## config.mk

```make
export PLATFORM = asap7
export DESIGN_NAME = pwm_tone_capture
export DESIGN_NICKNAME = d
export VERILOG_FILES = /design/src/rtl/tone_pkg.sv /design/src/rtl/tone_classify.sv /design/src/rtl/pwm_tone_capture.sv
export SDC_FILE = /design/constraint.sdc
export NUM_CORES = 1
export LEC_CHECK = 0
export BUFFER_PORTS_ARGS = -buffer_cell BUFx2_ASAP7_75t_R
export CELL_PAD_IN_SITES_DETAIL_PLACEMENT = 1
export CELL_PAD_IN_SITES_GLOBAL_PLACEMENT = 1
export CORE_UTILIZATION = 52
export CORNER = BC
export DETAILED_ROUTE_END_ITERATION = 12
export PLACE_DENSITY_LB_ADDON = 0.12
export SETUP_SLACK_MARGIN = 40.0
export SLEW_MARGIN = 10
export SYNTH_ARGS = -nofsm -noshare
export SYNTH_HDL_FRONTEND = slang
export SYNTH_SLANG_ARGS = --single-unit
```

## constraint.sdc

```tcl
# times in ps, capacitances in fF
create_clock -name clk -period 523 [get_ports clk]
set_input_delay 26.15 -clock clk [delete_from_list [all_inputs] [get_ports clk]]
set_output_delay 26.15 -clock clk [all_outputs]
set_load 0.5 [all_outputs]
```

## src/rtl/tone_pkg.sv

```systemverilog
// Shared types and constants for the PWM tone capture block: note codes,
// FSM states, bus register offsets and the nominal note-period table.
package tone_pkg;

    typedef enum logic [2:0] {
        NOTE_NONE = 3'd0,
        NOTE_DO   = 3'd1,
        NOTE_RE   = 3'd2,
        NOTE_MI   = 3'd3,
        NOTE_FA   = 3'd4,
        NOTE_UNK  = 3'd7
    } note_e;

    typedef enum logic [1:0] {
        ST_IDLE   = 2'd0,
        ST_ARMED  = 2'd1,
        ST_LOCKED = 2'd2
    } state_e;

    localparam int NUM_NOTES = 4;
    localparam int TOL_SHIFT = 6;

    // Nominal periods in 50 MHz cycles.
    localparam logic [31:0] NOM_DO = 32'd191113;
    localparam logic [31:0] NOM_RE = 32'd170262;
    localparam logic [31:0] NOM_MI = 32'd151686;
    localparam logic [31:0] NOM_FA = 32'd143172;

    localparam logic [3:0] REG_STATUS = 4'h0;
    localparam logic [3:0] REG_PERIOD = 4'h4;
    localparam logic [3:0] REG_HIGH   = 4'h8;
    localparam logic [3:0] REG_RSVD   = 4'hC;

    // Index 0..3 maps DO..FA; shift rescales the table for a slower reference.
    function automatic logic [31:0] nom_cycles(input int idx, input int shift);
        logic [31:0] nom;
        case (idx)
            0:       nom = NOM_DO;
            1:       nom = NOM_RE;
            2:       nom = NOM_MI;
            default: nom = NOM_FA;
        endcase
        return nom >> shift;
    endfunction

endpackage

```

## src/rtl/tone_classify.sv

```systemverilog
// Combinational period-to-note classifier: first table entry (DO..FA) whose
// tolerance band |cnt - NOM| <= NOM>>6 contains the count wins, else unknown.
module tone_classify
    import tone_pkg::*;
#(
    parameter int CNT_W     = 20,
    parameter int NOM_SHIFT = 0
) (
    input  logic [CNT_W-1:0] cnt,
    output logic [2:0]       note
);

    logic [31:0] cnt_ext;

    assign cnt_ext = 32'(cnt);

    function automatic logic in_band(input logic [31:0] c, input logic [31:0] nom);
        logic [31:0] diff;
        diff = (c >= nom) ? (c - nom) : (nom - c);
        return diff <= (nom >> TOL_SHIFT);
    endfunction

    always_comb begin
        // NOTE: default first so every path assigns note and no latch is inferred.
        note = NOTE_UNK;
        // Walk FA..DO so the lowest-index match is the last write and wins.
        for (int k = NUM_NOTES - 1; k >= 0; k--) begin
            if (in_band(cnt_ext, nom_cycles(k, NOM_SHIFT))) begin
                note = 3'(k + 1);
            end
        end
    end

endmodule

```

## src/rtl/pwm_tone_capture.sv

```systemverilog
// Measures period and high time of an asynchronous PWM tone line, classifies
// the period into a note and exposes results on strobed outputs and a read bus.
module pwm_tone_capture
    import tone_pkg::*;
#(
    parameter int CNT_W       = 20,
    parameter int TIMEOUT_CYC = 1_000_000,
    parameter int MIN_PERIOD  = 1000,
    parameter int NOM_SHIFT   = 0
) (
    input  logic             clk,
    input  logic             reset,
    input  logic             pwm_in,
    input  logic             cs,
    input  logic             rd,
    input  logic [3:0]       addr,
    output logic [31:0]      d_out,
    output logic [CNT_W-1:0] period,
    output logic [CNT_W-1:0] high_time,
    output logic [2:0]       note,
    output logic             valid,
    output logic             sample_stb
);

    localparam logic [CNT_W-1:0] CNT_ONE   = CNT_W'(1);
    localparam logic [CNT_W-1:0] CNT_MAX   = '1;
    localparam logic [CNT_W-1:0] TIMEOUT_V = CNT_W'(TIMEOUT_CYC);
    localparam logic [CNT_W-1:0] MIN_V     = CNT_W'(MIN_PERIOD);

    logic [2:0]       sync_q;
    logic             pwm_s;
    logic             rise;
    state_e           state;
    logic [CNT_W-1:0] cnt;
    logic [CNT_W-1:0] hcnt;
    logic [CNT_W-1:0] cnt_inc;
    logic [CNT_W-1:0] hcnt_inc;
    logic [2:0]       cls_note;
    logic             accept;
    logic             timed_out;
    logic             sticky;
    logic             status_rd;

    // Two synchronizer flops followed by the edge-detect register.
    always_ff @(posedge clk or negedge reset) begin
        if (!reset) begin
            sync_q <= '0;
        end else begin
            // NOTE: non-blocking so every flop samples the pre-edge value of its source.
            sync_q <= {sync_q[1:0], pwm_in};
        end
    end

    assign pwm_s = sync_q[1];
    assign rise  = sync_q[1] & ~sync_q[2];

    assign cnt_inc   = (cnt == CNT_MAX) ? cnt : cnt + CNT_ONE;
    assign hcnt_inc  = (hcnt == CNT_MAX) ? hcnt : hcnt + CNT_ONE;
    assign accept    = rise && (state != ST_IDLE) && (cnt >= MIN_V);
    assign timed_out = (state != ST_IDLE) && (cnt >= TIMEOUT_V);

    tone_classify #(
        .CNT_W     (CNT_W),
        .NOM_SHIFT (NOM_SHIFT)
    ) u_classify (
        .cnt  (cnt),
        .note (cls_note)
    );

    always_ff @(posedge clk or negedge reset) begin
        if (!reset) begin
            state      <= ST_IDLE;
            cnt        <= '0;
            hcnt       <= '0;
            period     <= '0;
            high_time  <= '0;
            note       <= NOTE_NONE;
            valid      <= 1'b0;
            sample_stb <= 1'b0;
        end else begin
            sample_stb <= 1'b0;
            if (state == ST_IDLE) begin
                if (rise) begin
                    state <= ST_ARMED;
                    cnt   <= CNT_ONE;
                    hcnt  <= CNT_ONE;
                end
            end else if (accept) begin
                period     <= cnt;
                high_time  <= hcnt;
                note       <= cls_note;
                valid      <= 1'b1;
                sample_stb <= 1'b1;
                cnt        <= CNT_ONE;
                hcnt       <= CNT_ONE;
                state      <= ST_LOCKED;
            end else if (timed_out && !rise) begin
                // A coincident rising edge (even an ignored one) defers the timeout.
                state     <= ST_IDLE;
                cnt       <= '0;
                hcnt      <= '0;
                period    <= '0;
                high_time <= '0;
                note      <= NOTE_NONE;
                valid     <= 1'b0;
            end else begin
                cnt <= cnt_inc;
                if (pwm_s) begin
                    hcnt <= hcnt_inc;
                end
            end
        end
    end

    assign status_rd = cs && rd && (addr[3:2] == REG_STATUS[3:2]);

    always_ff @(posedge clk or negedge reset) begin
        if (!reset) begin
            d_out  <= '0;
            sticky <= 1'b0;
        end else begin
            if (cs && rd) begin
                case (addr[3:2])
                    REG_STATUS[3:2]: d_out <= {27'b0, valid, note, sticky};
                    REG_PERIOD[3:2]: d_out <= 32'(period);
                    REG_HIGH[3:2]:   d_out <= 32'(high_time);
                    default:         d_out <= '0;
                endcase
            end
            // Setting beats a coincident clearing read so no sample is lost.
            if (sample_stb) begin
                sticky <= 1'b1;
            end else if (status_rd) begin
                sticky <= 1'b0;
            end
        end
    end

endmodule
```

==> results of run 1 <==
-- layer usage --
metal | vias up | part of all wire (%)
M5 | 0 | 2.0
M1 | 3316 | -
M4 | 63 | 10
M6 | 0 | 0
M7 | - | 0
M3 | 631 | 47
M2 | 5284 | 41
-- worst paths after layout --
kind | from | end | slack, ps | cells past startpoint
min reg2reg | sync_q[0]$_DFF_PN0_ | sync_q[1]$_DFF_PN0_ | 32 | 1
max reg2reg | cnt[8]$_DFFE_PN0P_ | note[2]$_DFFE_PN0P_ | 108 | 11
max | cnt[8]$_DFFE_PN0P_ | note[2]$_DFFE_PN0P_ | 108 | 11
min | reset | d_out[13]$_DFFE_PN0P_ | 2 | 1
max in group asynchronous | reset | cnt[3]$_DFFE_PN0P_ | 387 | 2
min in group clk | pwm_in | sync_q[0]$_DFF_PN0_ | 3 | 4
-- critical path: stages (launching register included) --
cell and delay [ps]:
DFFASRHQNx1 73, BUFx3 35, INVx1 35, AO221x1 49
AO21x1 51, OA21x2 29, XNOR2x2 24, OA21x2 12
AND5x1 19, OA211x2 31, OR3x1 24, AOI21x1 10
-- flip-flops by register name, summed over array words and instances (netlist names) --
name / count
cnt: 20
d_out: 20
hcnt: 20
high_time: 20
note: 3
period: 20
sample_stb: 1
state: 2
sticky: 1
sync_q: 3
valid: 1
-- metrics by stage --
stage | util, % | std cells
after global placement | 56.6 | 1131
after global routing | 57.7 | 1150
after detailed placement | 56.6 | 1131
after floorplan | - | 1015
after CTS | 57.7 | 1150
final | 57.7 | 1150
-- cells in the final DEF (no fill, tap or decap), types with 32 or more instances in the layout --
cell / Yosys / layout
INVx1: 102 / 102
TIEHIx1: 1 / 111
OA211x2: 46 / 46
AND2x2: 32 / 32
BUFx2: 67 / 74
OR3x1: 51 / 51
OA21x2: 43 / 43
DFFASRHQNx1: 111 / 111
AND3x1: 61 / 61
NAND2x1: 47 / 47
AO21x1: 61 / 61
-- cells by family (layout without fill, tap and decap cells) --
| family | after synthesis | after routing | synth area share (%) |
|---|---|---|---|
| AND/OR/NAND/NOR | 300 | 300 | 23.7 |
| other | 2 | 123 | 0.0747 |
| AO/OA/AOI/OAI | 275 | 275 | 27.7 |
| buffers and inverters | 182 | 207 | 9.25 |
| XOR/XNOR | 24 | 24 | 3.29 |
| flip-flops | 111 | 111 | 35.9 |
-- cells in the mapped netlist, types with 3 or more instances --
library cell	number	share of area, %
BUFx3	5	0.37
AND4x1	16	1.4
AO31x2	5	1.0
OR4x1	22	1.9
AO21x1	61	4.6
OR2x2	24	1.8
OR5x1	4	0.40
OA21x2	43	3.7
AND5x1	10	1.0
OA211x2	46	4.6
NOR2x1	22	1.6
NAND2x1	47	3.5
OAI21x1	24	2.4
XOR2x2	6	0.82
AO221x1	4	0.50
AOI21x1	25	2.5
BUFx2	67	4.2
INVx1	102	3.8
AO22x1	23	2.6
AND3x1	61	4.6
AOI211x1	3	0.45
OAI22x1	21	2.6
DFFASRHQNx1	111	36
AND2x2	32	2.4
AO32x1	7	0.70
XNOR2x2	18	2.5
BUFx6f	6	0.75
OR3x1	51	3.8
NAND3x1	4	0.55
-- cell type report --
cell class                      count  area, µm²  share of cell area (%)
Timing Repair Buffer               88       6.62                    5.16
Clock inverter                      7       1.40                    1.09
Tap cell                          110       3.21                    2.50
Inverter                          103       4.52                    3.52
Tie cell                          123       5.38                    4.19
Multi-Input combinational cell    599       64.1                    50.0
Clock buffer                        9      0.919                   0.716
Sequential cell                   111       42.1                    32.8
-- power groups by stage --
stage,registers [mW],logic (mW),clock network [mW]
2_1_floorplan,0.227,0.0935,0
3_3_place_gp,0.237,0.104,0
3_5_place_dp,0.237,0.105,0
4_1_cts,0.231,0.105,0.178
5_1_grt,0.232,0.111,0.185
6_report,0.231,0.105,0.176
-- what timing repair did --
action	in CTS	in global routing
hold buffers	3	0
hold endpoints to repair	1	0
endpoints found under the setup margin	0	0
==> results.ini, run 1 <==
[status]
status = finished, final reports clean

[global_route]
grt_busiest_layer = M2
grt_first_pass_wirelength_um = 4570
grt_pass1_vias = 8223
grt_usage_pct = 12.5
use_m3_pct = 23.2
use_m4_pct = 2.74
grt-ovfl-total = 0
use_m2_pct = 33.3
grt_max_degree = 60

[synth]
synth_cells = 894
yosysSeqAreaShare_pct = 35.9
async_reset_ff_share_pct = 100
ys_types = 47
syn_area_um2 = 117
synth_flop_cell = DFFASRHQNx1
syn_avg_cell_area_um2 = 0.131
yosysWarnings = 1
synth.ff_latch_count = 111

[sta]
fin_skew_ps = 6.85
rsz0062_at_grt = false
timing.slew.headroom_pct = 35.5
slew_violations = 0
final.setup.tns_ps = 0
final_hold_viol_count = 0
setup_viol = 0
fmax_mhz = 2410
layout_setup_ws_ps = 108
worstMarginPinSlew_ps = 206
period_share_pct = 79.4
holdWs_ps = 2.32
final.min_clock_period_ps = 415

[clock_network]
clock_latency_ps = 55
cts_tree = built
post_cts_resized = 0
cts_buffers = 9
cts_sinks = 111
clock_path_buffers = 2
cts_post_setup_buffers_inserted = 0
htree_levels = 3
cts.clk_slew.worst_paths_ps = 26
clock-root-buffer = BUFx4

[pwr]
cellPowerDensity_nw_per_um2 = 3990
clkPwrFrac_pct = 34.3
p_leak_nw = 68.1
p_sw_mw = 0.203
finalPower_mw = 0.512
p_sw_share_pct = 39.7
p_seq_share_pct = 45.1
intPower_mw = 0.308
peakVddDrop_v = 0.00163
comb_power_share_pct = 20.6

[drt]
drtPass1Iterations = 4
drt_wl_total_um = 2990
wl_m3_um = 1390
drt-m2-wl_um = 1220
wl_m4_um = 313
vias_per_cell = 8.08
drt_iter0_markers = 250
wl_per_cell_um = 2.60
drc_errors = 0
ant_nets = 0
num_vias = 9294

[cells_and_area]
fillers = 1673
area_growth_pct = 9.50
fin_nets = 1044
drive_above_1_share_pct = 28.4
fin_area_um2 = 128
diodes = 0

[setup_path]
critPathArrivalTime_ps = 453
cp-start-kind = flip-flop
crit_fanout = 15
endpoint_kind = flip-flop
setup.worst_path.class = reg2reg
required_ps = 561

[place]
hpwl_um = 2230
placed_cell_area_um2 = 126
numPortBuffers = 71
gp_congestion = 0.599
place_ws_ps = 121

[die]
die_w_um = 17.0
core_area_um2 = 222
rows = 55
design.die.area_um2 = 289
initial_core_util_pct = 52.7
ioPinCount = 86
die_h_um = 17.0

[run]
cap_viol_max_count = 0

[hold_path]
hold_path_class = in2async

Note: power is estimated with default switching activity, not from simulation.
==> run 2: changes to the inputs <==
--- a/config.mk
+++ b/config.mk
@@ -8,7 +8,7 @@
 export BUFFER_PORTS_ARGS = -buffer_cell BUFx2_ASAP7_75t_R
 export CELL_PAD_IN_SITES_DETAIL_PLACEMENT = 1
 export CELL_PAD_IN_SITES_GLOBAL_PLACEMENT = 1
-export CORE_UTILIZATION = 52
+export CORE_UTILIZATION = 44
 export CORNER = BC
 export DETAILED_ROUTE_END_ITERATION = 12
 export PLACE_DENSITY_LB_ADDON = 0.12
==> constraint.sdc (replaced) <==
# times in ps, capacitances in fF
create_clock -name clk -period 335 [get_ports clk]
set_input_delay 16.75 -clock clk [delete_from_list [all_inputs] [get_ports clk]]
set_output_delay 16.75 -clock clk [all_outputs]
set_load 0.5 [all_outputs]
==> run 2 against run 1 <==
  * Worst hold slack improved by 1.8 ps
  * Critical path type unchanged
  * Sequential share of layout area fell by 3.7 points
  * Non-clock buffer count grew 154
  * Sequential cell count stayed put
  * Largest cell class unchanged
  * Largest power group unchanged
  * Clock-buffer cell count unchanged
  * Register-to-register slack worse by 84 ps
  * Critical path depth grew 1
  * Global-route usage shrank 1.0 points
  * Setup slack worse by 84 ps
==> results.ini, run 2 (synthesis gave the netlist of run 1 again) <==
[clock_network]
cts_sinks = 111  ; unchanged
clock-root-buffer = BUFx4
htree_levels = 3  ; unchanged
clock_latency_ps = 54  ; about the same
cts.clk_slew.worst_paths_ps = 26  ; about the same
cts_tree = built
cts_buffers = 9  ; unchanged
clock_path_buffers = 2  ; unchanged

[pwr]
p_leak_nw = 94.4  ; +39%
p_seq_share_pct = 41.3  ; -3.8 points
finalPower_mw = 0.825  ; +61%
comb_power_share_pct = 25.9  ; +5.3 points
peakVddDrop_v = 0.00309  ; +89%
cellPowerDensity_nw_per_um2 = 5710  ; +43%
intPower_mw = 0.502  ; +63%
clkPwrFrac_pct = 32.7  ; -1.6 points
p_sw_mw = 0.323  ; +59%
p_sw_share_pct = 39.1  ; -0.65 points

[place]
numPortBuffers = 71  ; unchanged
placed_cell_area_um2 = 133  ; +5.5%
hpwl_um = 2430  ; +8.9%
gp_congestion = 0.598  ; -0.23%

[drt]
num_vias = 9783  ; +5.3%
wl_per_cell_um = 2.48  ; -4.5%
vias_per_cell = 7.43  ; -8.0%
ant_nets = 0  ; unchanged
drtPass1Iterations = 6  ; +2
drt_iter0_markers = 196  ; -22%
drc_errors = 0  ; unchanged
drt_wl_total_um = 3260  ; +9.2%

[sta]
period_share_pct = 93.1  ; +14 points
holdWs_ps = 4.08  ; +1.76 ps
setup_viol = 0  ; unchanged
fin_skew_ps = 6.03  ; -0.817 ps
final_hold_viol_count = 0  ; unchanged
slew_violations = 0  ; unchanged
final.min_clock_period_ps = 312  ; -104 ps
rsz0062_at_grt = true
fmax_mhz = 3210  ; +33%
worstMarginPinSlew_ps = 145  ; -61.3 ps
final.setup.tns_ps = 0  ; unchanged
timing.slew.headroom_pct = 54.7  ; +19 points

[cells_and_area]
fin_area_um2 = 145  ; +13%
fin_nets = 1201  ; +15%
multi_input_area_um2 = 65.6  ; +2.3%
drive_above_1_share_pct = 39.1  ; +11 points
final_cell_mix = BUFx3, DFFASRHQNx1, TIEHIx1, INVx1, BUFx2
fillers = 1945  ; +16%
seq_area_um2 = 42.1  ; unchanged
diodes = 0  ; unchanged
area_growth_pct = 23.4
layout_commonest_cell = BUFx3

[global_route]
grt_usage_pct = 11.4  ; -1.0 points
use_m2_pct = 26.1  ; -7.2 points
grt_first_pass_wirelength_um = 4920  ; +7.7%
grt_busiest_layer = M2
use_m3_pct = 25.4  ; +2.2 points
use_m4_pct = 1.70  ; -1.0 points
grt_pass1_vias = 9026  ; +9.8%
grt_max_degree = 59  ; -1.7%
grt-ovfl-total = 0  ; unchanged

[die]
design.die.area_um2 = 335  ; +16%
die_h_um = 18.3  ; +7.7%
initial_core_util_pct = 44.5  ; -8.2 points
die_w_um = 18.3  ; +7.7%
rows = 60  ; +9.1%
ioPinCount = 86  ; unchanged
core_area_um2 = 263  ; +19%

[setup_path]
cp-start-kind = flip-flop
setup.worst_path.class = reg2reg
required_ps = 374  ; -187 ps
endpoint_kind = flip-flop
cp_common_cell = OA211x2
critPathArrivalTime_ps = 351  ; -103 ps
crit_chain = BUFx3, INVx1, BUFx3, OR4x1, OA211x2, AO21x1, OA211x2, AND5x1, OA211x2, OA31x2, OR3x1, AOI21x1
crit_slowest_cell = DFFASRHQNx1
max_stage_delay_ps = 56  ; -17 ps
crit_fanout = 6  ; -9

[status]
status = finished, final reports clean

[hold_path]
hold_path_class = in2reg

[run]
cap_viol_max_count = 0  ; unchanged

## run 2: layout make-up
cell class / count / area share [%]
Tie cell: 123 / 3.72
Inverter: 103 / 3.16
Clock buffer: 9 / 0.636
Multi-Input combinational cell: 602 / 45.4
Tap cell: 120 / 2.42
Sequential cell: 111 / 29.1
Clock inverter: 6 / 0.747
Timing Repair Buffer: 242 / 14.8
## run 2: worst paths after layout
path,start,slack [ps],to,cells past startpoint
max,cnt[12]$_DFFE_PN0P_,23,note[2]$_DFFE_PN0P_,12
min,addr[2],4,sticky$_DFFE_PN0P_,4
max reg2reg,cnt[12]$_DFFE_PN0P_,23,note[2]$_DFFE_PN0P_,12
min reg2reg,sync_q[0]$_DFF_PN0_,31,sync_q[1]$_DFF_PN0_,1
max in group asynchronous,reset,277,d_out[1]$_DFFE_PN0P_,5
min in group asynchronous,reset,10,high_time[7]$_DFFE_PN0P_,5
## run 2: critical path: cells and delay by family, from the launching register on
family | cells | cell delay (ps)
compound gates | 6 | 127
flops | 1 | 56
buf+inv | 3 | 44
simple gates | 3 | 67
## run 2: stage by stage
step / worst slack (ps) / instances / utilization, %
6_report: 23.2 / 1316 / 54.9
5_1_grt: 16.3 / 1316 / 54.9
4_1_cts: 22.4 / 1293 / 53.8
3_5_place_dp: 1.51 / 1208 / 50.4
3_3_place_gp: 4.86 / 1208 / 50.4
2_1_floorplan: 2.61 / 1015 / -
## run 2: what timing repair did
action | CTS | global route
hold buffers | 7 | 1
pin swaps | 20 | 31
setup buffers | 59 | 21
setup endpoints to repair | 35 | 32
resized for setup | 19 | 17
gates cloned | 4 | 1
hold endpoints to repair | 30 | 3
## run 2: power groups by stage
stage | Combinational, mW | Sequential, mW | Clock (mW)
floorplan | 0.146 | 0.354 | 0
global placement | 0.195 | 0.355 | 0
detailed placement | 0.196 | 0.355 | 0
CTS | 0.211 | 0.341 | 0.273
global route | 0.225 | 0.343 | 0.286
finish | 0.214 | 0.341 | 0.270
## run 2: metal layers
| metal | vias up | wire, µm | part of all wire, % |
|---|---|---|---|
| M7 | - | 0 | 0 |
| M6 | 0 | 0 | 0 |
| M5 | 0 | 65 | 2.0 |
| M4 | 49 | 234 | 7.2 |
| M3 | 498 | 1740 | 53 |
| M2 | 5602 | 1220 | 37 |
| M1 | 3634 | - | - |
==> run 3: changes to the inputs <==
--- a/config.mk
+++ b/config.mk
@@ -16,4 +16,6 @@
 export SLEW_MARGIN = 10
 export SYNTH_ARGS = -nofsm -noshare
 export SYNTH_HDL_FRONTEND = slang
+export SYNTH_HIERARCHICAL = 1
+export SYNTH_MINIMUM_KEEP_SIZE = 0
 export SYNTH_SLANG_ARGS = --single-unit
==> run 3 against run 2 <==
  * Largest cell class unchanged
  * Setup slack got worse by 15 ps
  * Sequential cell count stayed put
  * Combinational power increased by 31%
  * Register-to-register slack worse by 15 ps
  * Worst hold slack got worse by 0.54 ps
  * Critical endpoint unchanged
  * Critical path depth grew 2
  * Largest power group unchanged
==> results.ini, run 3 <==
[setup_path]
crit_slowest_cell = DFFASRHQNx1
endpoint_kind = flip-flop
critPathLaunch = cnt[10]$_DFFE_PN0P_
cp_common_cell = BUFx6f
rr_startpoint = cnt[10]$_DFFE_PN0P_
max_stage_delay_ps = 50  ; -7 ps
crit_fanout = 8  ; +2
critPathArrivalTime_ps = 375  ; +25 ps
required_ps = 383  ; +9 ps
setup.worst_path.class = reg2reg
cp-start-kind = flip-flop
crit_chain = INVx2, BUFx6f, BUFx6f, OR2x2, AND4x2, NOR2x2, BUFx6f, OA22x2, AO221x1, OR5x1, OA22x2, OA222x2, INVx2, OAI22x1

[die]
die_w_um = 19.1  ; +4.2%
rows = 62  ; +3.3%
core_area_um2 = 285  ; +8.1%
die_h_um = 19.1  ; +4.2%
initial_core_util_pct = 45.1  ; +0.62 points
design.die.area_um2 = 364  ; +8.6%
ioPinCount = 86  ; unchanged

[synth]
synth_most_common_cell = INVx1
yosysWarnings = 33  ; +32
synth_cells = 994  ; +11%
synth.ff_latch_count = 111  ; unchanged
syn_avg_cell_area_um2 = 0.129  ; -1.4%
synth_flop_cell = DFFASRHQNx1
synthTopCellsByCount = INVx1, DFFASRHQNx1, AO21x1, OA21x2
synth_largest_area_cell = DFFASRHQNx1
ys_types = 49  ; +4.3%
synth_top_area_share_pct = 32.8  ; -3.2 points
async_reset_ff_share_pct = 100  ; unchanged
synth_area_leaders = DFFASRHQNx1, XNOR2x2, OA21x2
yosysSeqAreaShare_pct = 32.8  ; -3.2 points
syn_area_um2 = 128  ; +9.6%

[clock_network]
cts.clk_slew.worst_paths_ps = 31  ; +5 ps
clock-root-buffer = BUFx4
cts_buffers = 9  ; unchanged
clock_path_buffers = 2  ; unchanged
cts_tree = built
clock_latency_ps = 55  ; about the same
htree_levels = 3  ; unchanged
cts_sinks = 111  ; unchanged

[global_route]
grt_max_degree = 45  ; -24%
grt_pass1_vias = 9275  ; +2.8%
grt_usage_pct = 11.1  ; -0.35 points
use_m4_pct = 2.34  ; +0.64 points
grt_first_pass_wirelength_um = 5190  ; +5.4%
grt_busiest_layer = M2
use_m3_pct = 20.4  ; -5.0 points
grt-ovfl-total = 0  ; unchanged
use_m2_pct = 30.5  ; +4.5 points

[cells_and_area]
area_growth_pct = 19.1
layout_commonest_cell = BUFx3
drive_above_1_share_pct = 40.1  ; +0.96 points
fillers = 2110  ; +8.5%
final_cell_mix = BUFx3, DFFASRHQNx1, TIEHIx1, INVx1, BUFx2
fin_nets = 1271  ; +5.8%
diodes = 0  ; unchanged

[run]
cap_viol_max_count = 0  ; unchanged

[sta]
final.min_clock_period_ps = 327  ; +15.4 ps
rsz0062_at_grt = true
period_share_pct = 97.7  ; +4.6 points
fin_skew_ps = 7.48  ; +1.44 ps
final_hold_viol_count = 0  ; unchanged
timing.slew.headroom_pct = 46.4  ; -8.3 points
setup_viol = 0  ; unchanged
final.setup.tns_ps = 0  ; unchanged
holdWs_ps = 3.55  ; -0.537 ps
fmax_mhz = 3060  ; -4.7%
slew_violations = 0  ; unchanged
worstMarginPinSlew_ps = 172  ; +26.5 ps

[pwr]
cellPowerDensity_nw_per_um2 = 6140  ; +7.6%
peakVddDrop_v = 0.00261  ; -16%
p_leak_nw = 98.7  ; +4.6%

[drt]
ant_nets = 0  ; unchanged
drt_iter0_markers = 275  ; +40%
drt_wl_total_um = 3390  ; +3.9%
vias_per_cell = 7.64  ; +2.8%
wl_per_cell_um = 2.44  ; -1.7%
drc_errors = 0  ; unchanged
num_vias = 10600  ; +8.6%
drtPass1Iterations = 6  ; unchanged

[place]
gp_congestion = 0.562  ; -5.9%
hpwl_um = 2550  ; +4.7%
numPortBuffers = 71  ; unchanged

[hold_path]
hold_path_class = in2async

[status]
status = finished, final reports clean

==> run 3: cell count changes in the layout (fill, tap and decap cells not counted), sizes merged, moves of 15 or more <==
cell,previous run,this run
OAI22,21,43
INV,107,130
XNOR2,18,46
AO22,24,5
OAI21,24,43
AND3,62,31
NAND2,47,32
OA21,43,66
BUF,251,231
==> run 3: critical path, delay by kind of cell, from the launching register on <==
| kind | cells | cell delay, ps |
|---|---|---|
| DFF | 1 | 50 |
| and+or+nand+nor | 4 | 106 |
| buffers and inverters | 5 | 65 |
| AOI/OAI and AO/OA | 5 | 95 |
==> run 3: cell families after synthesis <==
kind of cell	Yosys count	synth area share, %
other cells	2	0.0681
buf+inv	214	9.99
compound gates	338	30.9
xor+xnor	46	5.78
flops	111	32.8
simple gates	283	20.5
==> run 3: final timing paths <==
kind | end | slack, ps | cells after the start
worst max-delay path | note[2]$_DFFE_PN0P_ | 8 | 14
worst min-delay path | period[16]$_DFFE_PN0P_ | 4 | 3
worst max register to register | note[2]$_DFFE_PN0P_ | 8 | 14
worst min register to register | sync_q[1]$_DFF_PN0_ | 31 | 1
max in group asynchronous | period[7]$_DFFE_PN0P_ | 234 | 4
min in group clk | sync_q[0]$_DFF_PN0_ | 5 | 5
==> run 3: stage by stage <==
stage | instance area [µm²] | utilization, % | total power, mW | cells | setup WS, ps
2_1_floorplan | 134 | - | 0.582 | 1115 | 0.435
6_report | 153 | 53.7 | 0.940 | 1391 | 7.73
3_5_place_dp | 145 | 50.8 | 0.640 | 1319 | 2.81
4_1_cts | 151 | 53.2 | 0.943 | 1375 | 11.6
5_1_grt | 153 | 53.7 | 0.974 | 1391 | 1.16
3_3_place_gp | 145 | 50.8 | 0.638 | 1319 | 3.67
==> run 3: per-layer routing <==
layer / share of wire, % / wire, µm / vias to the layer above
M4: 9.1 / 309 / 37
M7: 0 / 0 / -
M5: 0.80 / 27 / 0
M1: - / - / 3897
M6: 0 / 0 / 0
M3: 46 / 1550 / 574
M2: 44 / 1500 / 6120
==> run 3: power by group <==
| part | switching [mW] | total (mW) | internal, mW |
|---|---|---|---|
| combinational | 0.150 | 0.280 | 0.129 |
| sequential | 0.0235 | 0.358 | 0.334 |
| clock | 0.209 | 0.303 | 0.0943 |
| total | 0.382 | 0.940 | 0.558 |
==> run 3: repair_timing <==
item | in CTS | in global routing
setup buffers | 32 | 15
hold buffers | 6 | 1
pin swaps | 21 | 19
resized for setup | 20 | 7
setup endpoints to repair | 3 | 3
cloned | 2 | 0
hold endpoints to repair | 44 | 3
==> run 3: cell type report <==
type	instances	area, µm²	area share, %
clock inverters	7	1.71	1.11
clock buffers	9	0.919	0.600
well taps	124	3.62	2.36
inverters	127	5.85	3.82
tie cells	123	5.38	3.52
repair buffers	222	19.6	12.8
multi-input cells	668	73.8	48.3
flip-flops and latches	111	42.1	27.5
